**config.mk**
```make
export PLATFORM = ihp-sg13g2
export DESIGN_NAME = membus_arbiter
export DESIGN_NICKNAME = d
export VERILOG_FILES = /design/src/rtl/membus_pkg.sv /design/src/rtl/membus_rr_pick.sv /design/src/rtl/membus_arbiter.sv
export SDC_FILE = /design/constraint.sdc
export NUM_CORES = 1
export LEC_CHECK = 0
export BUFFER_PORTS_ARGS = -buffer_cell sg13g2_buf_2
export CORE_UTILIZATION = 25
export CTS_CLUSTER_SIZE = 5
export DETAILED_ROUTE_END_ITERATION = 6
export GPL_TIMING_DRIVEN = 1
export PLACE_DENSITY_LB_ADDON = 0.08
export SLEW_MARGIN = 20
export SYNTH_ARGS = -nofsm -noshare
export SYNTH_HDL_FRONTEND = slang
export SYNTH_SLANG_ARGS = --single-unit
```
**constraint.sdc**
```tcl
create_clock -name clk -period 0.9 [get_ports clk]
set_input_delay 0.045 -clock clk [delete_from_list [all_inputs] [get_ports clk]]
set_output_delay 0.045 -clock clk [all_outputs]
set_load 0.05 [all_outputs]
```
**src/rtl/membus_pkg.sv**
```systemverilog
// Shared constants for the memory-bus arbiter slice: bus widths and master port indices.
package membus_pkg;

    localparam int unsigned MEMBUS_ADDR_WIDTH  = 18;
    localparam int unsigned MEMBUS_DATA_WIDTH  = 32;
    localparam int unsigned MEMBUS_BSEL_WIDTH  = MEMBUS_DATA_WIDTH / 8;
    localparam int unsigned MEMBUS_NUM_MASTERS = 3;

    localparam int unsigned MEMBUS_M_CPU    = 0;
    localparam int unsigned MEMBUS_M_LAYER1 = 1;
    localparam int unsigned MEMBUS_M_LAYER2 = 2;

    // Round-robin successor among fetcher ports 1..num-1 (wraps back to 1).
    function automatic int unsigned membus_rr_next(input int unsigned idx, input int unsigned num);
        return (idx + 1 >= num) ? 1 : idx + 1;
    endfunction

endpackage

```
**src/rtl/membus_rr_pick.sv**
```systemverilog
// Round-robin picker over the fetcher ports 1..NUM_MASTERS-1.
// Only built when MEMBUS_RR_EN is defined. Bit k of req/gnt_c is fetcher port k+1;
// ptr holds the absolute port number (1..NUM_MASTERS-1) that has first claim.
`ifdef MEMBUS_RR_EN
module membus_rr_pick #(
    parameter int unsigned NUM_MASTERS = 3,
    parameter int unsigned IDX_W       = 2
) (
    input  logic [NUM_MASTERS-2:0] req,
    input  logic [IDX_W-1:0]       ptr,
    output logic [NUM_MASTERS-2:0] gnt_c
);

    localparam int unsigned NUM_FETCH = NUM_MASTERS - 1;

    // Scan fetchers starting at ptr, first requester wins.
    always_comb begin
        int unsigned pos;
        logic        found;
        gnt_c = '0;
        found = 1'b0;
        pos   = 0;
        for (int unsigned off = 0; off < NUM_FETCH; off++) begin
            pos = (32'(ptr) - 1 + off) % NUM_FETCH;
            if (!found && req[pos]) begin
                gnt_c[pos] = 1'b1;
                found      = 1'b1;
            end
        end
    end

endmodule
`endif

```
**src/rtl/membus_arbiter.sv**
```systemverilog
// Single-cycle memory bus arbiter: combinational grant, registered one-cycle ack.
// Port 0 (CPU) has absolute priority; fetcher ports use fixed lowest-index priority,
// or round-robin when MEMBUS_RR_EN is defined.
module membus_arbiter
    import membus_pkg::*;
#(
    parameter int unsigned NUM_MASTERS = MEMBUS_NUM_MASTERS,
    parameter int unsigned ADDR_WIDTH  = MEMBUS_ADDR_WIDTH
) (
    input  logic                                     clk,
    input  logic                                     rst_n,
    input  logic [NUM_MASTERS-1:0]                   m_strobe,
    input  logic [NUM_MASTERS*ADDR_WIDTH-1:0]        m_addr,
    input  logic [NUM_MASTERS-1:0]                   m_write,
    input  logic [NUM_MASTERS*MEMBUS_DATA_WIDTH-1:0] m_wrdata,
    input  logic [NUM_MASTERS*MEMBUS_BSEL_WIDTH-1:0] m_bytesel,
    output logic [NUM_MASTERS-1:0]                   m_ack,
    output logic [MEMBUS_DATA_WIDTH-1:0]             m_rddata,
    output logic                                     mem_strobe,
    output logic [ADDR_WIDTH-1:0]                    mem_addr,
    output logic                                     mem_write,
    output logic [MEMBUS_DATA_WIDTH-1:0]             mem_wrdata,
    output logic [MEMBUS_BSEL_WIDTH-1:0]             mem_bytesel,
    input  logic [MEMBUS_DATA_WIDTH-1:0]             mem_rddata
);

    localparam int unsigned IDX_W = (NUM_MASTERS > 2) ? $clog2(NUM_MASTERS) : 1;

    logic [NUM_MASTERS-1:0] ack_q;
    logic [NUM_MASTERS-1:0] elig_c;
    logic [NUM_MASTERS-1:0] fetch_gnt_c;
    logic [NUM_MASTERS-1:0] gnt_c;

    // A master being acked this cycle must not be re-issued until the next one.
    assign elig_c = m_strobe & ~ack_q;

`ifdef MEMBUS_RR_EN
    logic [IDX_W-1:0]       ptr_q;
    logic [IDX_W-1:0]       ptr_next_c;
    logic [NUM_MASTERS-2:0] rr_gnt_c;

    membus_rr_pick #(
        .NUM_MASTERS (NUM_MASTERS),
        .IDX_W       (IDX_W)
    ) u_rr_pick (
        .req   (elig_c[NUM_MASTERS-1:1]),
        .ptr   (ptr_q),
        .gnt_c (rr_gnt_c)
    );

    assign fetch_gnt_c = {rr_gnt_c, 1'b0};

    // Pointer moves just past the fetcher that won this cycle.
    always_comb begin
        ptr_next_c = ptr_q;
        for (int unsigned i = 1; i < NUM_MASTERS; i++) begin
            if (gnt_c[i]) begin
                ptr_next_c = IDX_W'(membus_rr_next(i, NUM_MASTERS));
            end
        end
    end

    // Round-robin pointer register, restarts at the first fetcher.
    always_ff @(posedge clk or negedge rst_n) begin
        if (!rst_n) begin
            ptr_q <= IDX_W'(1);
        end else begin
            ptr_q <= ptr_next_c;
        end
    end
`else
    // Fixed priority among fetchers: lowest eligible index wins.
    always_comb begin
        fetch_gnt_c = '0;
        for (int i = NUM_MASTERS - 1; i >= 1; i--) begin
            if (elig_c[i]) begin
                fetch_gnt_c = NUM_MASTERS'(1) << i;
            end
        end
    end
`endif

    // CPU port overrides any fetcher; nothing is granted while reset is held.
    always_comb begin
        gnt_c = '0;
        if (rst_n) begin
            gnt_c = elig_c[0] ? NUM_MASTERS'(1) : fetch_gnt_c;
        end
    end

    // One-hot mux of the granted master onto the memory side; all zero when idle.
    always_comb begin
        mem_strobe  = |gnt_c;
        mem_addr    = '0;
        mem_write   = 1'b0;
        mem_wrdata  = '0;
        mem_bytesel = '0;
        for (int i = 0; i < NUM_MASTERS; i++) begin
            if (gnt_c[i]) begin
                mem_addr    = m_addr[i*ADDR_WIDTH +: ADDR_WIDTH];
                mem_write   = m_write[i];
                mem_wrdata  = m_wrdata[i*MEMBUS_DATA_WIDTH +: MEMBUS_DATA_WIDTH];
                mem_bytesel = m_bytesel[i*MEMBUS_BSEL_WIDTH +: MEMBUS_BSEL_WIDTH];
            end
        end
    end

    // Ack is the grant delayed by one cycle; reset drops any in-flight ack.
    always_ff @(posedge clk or negedge rst_n) begin
        if (!rst_n) begin
            ack_q <= '0;
        end else begin
            ack_q <= gnt_c;
        end
    end

    assign m_ack    = ack_q;
    assign m_rddata = rst_n ? mem_rddata : '0;

endmodule
```
-- Yosys cells after proc, flatten, opt, wreduce, memory -nomap -nowiden
Cells that the tools add are included.
- output and inout port bits: 91
- bits in read-only memories: 0
- register bits: 3
- latch bits: 0
- input port bits: 202
- memories: 0
- memory bits (writable): 0
- word-level logic and storage cells: 21
- bitwise gates (word level): 2
- multipliers: 0
- equal/unequal tests: 0
- reduce and logical (&&, ||, !) cells: 1
- divide/modulo/power cells: 0
- $lt $le $gt $ge: 0
- $add $sub $neg: 0
- shift-type cells: 0
- multiplexer cells: 17
- operators with widths (kind ; count):
    $mux W32 ; 4
    $mux W18 ; 3
    $mux W3 ; 4
    $mux W4 ; 3
    $and A3 B3 Y3 ; 1
    $mux W1 ; 3
    $not A3 Y3 ; 1
    $reduce_or A3 Y1 ; 1

-- Logic depth before layout (Yosys ltp)
- word-level depth: 9
- gate-level depth with buffers: 6

-- Worst setup path after synthesis
OpenSTA, ideal clock, no wires.
- path kind: register to output
- from: register ack_q[0] (netlist: m_ack[0])
- to: output port mem_addr[16]
- arrival time: 1.101 ns
- path slack: -0.246 ns
- data required time: 0.855 ns
- stages on the path, launching flop included: 7
- cell sequence: dfrbpq_1 > nor2b_1 > buf_4 > buf_8 > buf_4 > or3_1 > nand3_1
- cells in the longest elaborated chain, start to end: 7
- ends and longest elaborated chain (element ; RTL line ; source):
    start: declaration ; membus_arbiter.sv:29 ; logic [NUM_MASTERS-1:0] ack_q;
    start signal: assignment ; membus_arbiter.sv:113 ; ack_q <= gnt_c;
    $not A3 Y3 (*) ; membus_arbiter.sv:35 ; assign elig_c = m_strobe & ~ack_q;
    $and A3 B3 Y3 (*) ; membus_arbiter.sv:35 ;
    $mux W3 (*) ; membus_arbiter.sv:87 ; gnt_c = elig_c[0] ? NUM_MASTERS'(1) : fetch_gnt_c;
    $mux W3 (*) ; membus_arbiter.sv:86 ; if (rst_n) begin
    $mux W18 (2 in series) ; membus_arbiter.sv:99 ; if (gnt_c[i]) begin
    $mux W18 (*) ; membus_arbiter.sv:99 ;
    end: declaration ; membus_arbiter.sv:20 ; output logic [ADDR_WIDTH-1:0] mem_addr,
Every way passes the cells marked *; elsewhere a longest branch is shown, timed or not.

-- Final worst setup path
- from: register ack_q[2] (netlist: m_ack[2])
- to: output port mem_addr[14]
- cells in the longest elaborated chain, start to end: 7
- ends and longest elaborated chain (element ; RTL line ; source):
    $not A3 Y3 ; membus_arbiter.sv:35 ;
    $and A3 B3 Y3 ; membus_arbiter.sv:35 ;
    $mux W3 (2 in series) ; membus_arbiter.sv:76 ; if (elig_c[i]) begin
    $mux W3 ; membus_arbiter.sv:87 ;
    $mux W3 ; membus_arbiter.sv:86 ;
    $mux W18 ; membus_arbiter.sv:99 ;
Every way passes these cells.

==> run metrics <==
Die Ht=between 150 and 200 µm; post-synth top area cell=nand3_1; fin util=56.94%; Worst Max-Slew Pin Slew=0.1749 ns; I/O Pins=~290; Seq cells post-synth=3; status=finished, violations left; Worst-Skew Late Latency=0.15 ns; Detailed Routing Iterations Pass 1=4; fmax=about 900 MHz; Starting Density=between 20% and 30%; cell family with most CP delay=buffers and inverters; CTS H-tree lvls=1; RSZ-0062 raised after global routing=yes; Max Clock Skew=~0.0012 ns; max-fanout violation count=0; Slew Limit Fails=0; total CTS buffers=3; maximum buffer depth of the clock tree=2; Clock Pin Slew Worst Setup and Hold Paths=roughly 0.03 ns; Final period util=123.0%; Synth area leaders=nand3_1 24%, or4_1 19%, or3_1 17%; final hold viol count=0; Tot GR Track Use=a little under a tenth; Final min period=about 1.1 ns; DRT iter0 DRCs=about 140; most frequent cells in the layout=256 x buf_2, 111 x inv_1, 110 x nand3_1, 95 x buf_8; Syn Area/Cell=between 9 and 10 µm²; crit-path cells=nand3b_1 > buf_4 > buf_8 > buf_8 > or4_1 > nand3_1 > buf_8; Routed WL=20010 µm; Synth Cell Area=roughly 4100 µm²; post-route antenna net violation count=0; hold buffers post-CTS=0; worst hold-check path type=primary input to flop; Final WS setup=-0.2072 ns; Max-cap violations=0; clock tree root driver cell=buf_4; clk sink count=3; placement row count=33; slowest cell delay on critical path=approximately 0.20 ns; leak pwr=roughly 530 nW; commonest non-fill, non-tap cell in the layout=buf_2; setup slack, reg-to-reg=around 0.08 ns; Slew Limit Headroom=~93%; fraction of layout cells with a size suffix above 1=48.72%; Yosys top cell area share=approximately 24%; via count of the first global-routing pass=about 4200; wire per inst=25.65 µm; Mapped Nets=about 620; DP Area=roughly 7400 µm²; routed vias/inst=between 5 and 6; register area share after synthesis=approximately 3.5%; pwr dens=approximately 280 nW/µm²; Setup violations, final=56; initial antenna violation count=0; Core Region=15990 µm²; Worst EP required=around 0.85 ns; buffers added on ports=292; Crit Path Max Fanout=8; first-pass GRT wire length=between 20000 and 30000 µm; slowest cell on the critical path=or4_1; startpoint types=flop; GR Metal2 Demand/Resource=23.32%; die area=26840 µm²; largest net degree at the start of global routing=9; total gr overflow=0; Metal3 usage=between 10 and 15%; Die X=around 160 µm; most crowded layer after global routing=Metal2; Tot Pwr=~0.0025 W; post-route cell area=slightly above 9000 µm²; Syn. warnings=1; failing checks=negative setup slack; worst hold slack=0.2498 ns; post-route DRC violation count=0; P&R area growth vs syn=119.4%; CP endpoint kind=output pin; n_taps=0; CP most frequent cell=buf_8; max FFs per register=3; grt Metal4 use=0%; hpwl dp=about 17000 µm; Synth cell types=15; CP Class=flop to output pin; WP data arrival=1.06 ns; gpl congestion=between 0.5 and 0.6; TritonCTS clock tree=done; CP bufs+invs=4; nets=~980; routed via count=3925; Antenna diodes=0; VDD IR max=5.502 mV; setup TNS=-10.14 ns; Cells after Synth=around 420
## report_power, final
group | internal [W] | switching, W
Clock | 0.000124 | 0.0000454
Sequential | 0.000190 | 0.00000204
Combinational | 0.00114 | 0.00103
## worst paths after layout
check	start	endpoint	cells past startpoint
max in group asynchronous	rst_n	m_ack[1]	4
min in group asynchronous	rst_n	m_ack[2]	3
worst min-delay path	m_strobe[2]	m_ack[2]	5
worst min register to register	m_ack[2]	m_ack[2]	4
worst max-delay path	m_ack[2]	mem_addr[14]	7
worst max register to register	m_ack[0]	m_ack[2]	7
## tightest hold or removal path: stages
cell	delay, ns
buf_2	0.06
nand3b_1	0.04
buf_4	0.10
buf_8	0.09
nor3_1	0.03
## per-stage QoR
step | cells | setup WS [ns]
after floorplan | 422 | -0.1495
after global placement | 767 | -0.1254
after detailed placement | 768 | -0.2291
after CTS | 779 | -0.2159
after global routing | 780 | -0.2876
final | 780 | -0.2072
## per-layer routing
metal | wire length (µm) | up-vias
Metal5 | 4 | -
Metal4 | 110 | 2
Metal3 | 8648 | 42
Metal2 | 11250 | 1765
Metal1 | - | 2116
## cells in the mapped netlist, drive strengths merged
library cell	number
and2	33
buf	47
dfrbpq	3
inv	110
nand3	110
nand3b	2
nor2	1
nor2b	4
nor3	2
or3	55
or4	55
## final cells by class
| cell class | count | area [µm²] |
|---|---|---|
| fillers | 930 | 6884 |
| repair buffers | 401 | 5403 |
| multi-input cells | 262 | 2899 |
| inverters | 110 | 598.8 |
| flip-flops and latches | 3 | 152.4 |
| clock buffers | 3 | 43.55 |
| clock inverters | 1 | 5.443 |
## cell families after synthesis
kind of cell	Yosys count	share of synthesized area, %
AND/OR/NAND/NOR	262	69.52
buffers and inverters	157	26.93
flip-flops	3	3.542
## repair_timing
| item | in CTS | in global routing |
|---|---|---|
| endpoints found under the setup margin | 57 | 56 |
| resized for setup | 148 | 45 |
| hold endpoints to repair | 0 | 0 |
| setup buffers | 7 | 2 |
| pin swaps | 45 | 30 |
Note: power is estimated with default switching activity, not from simulation.
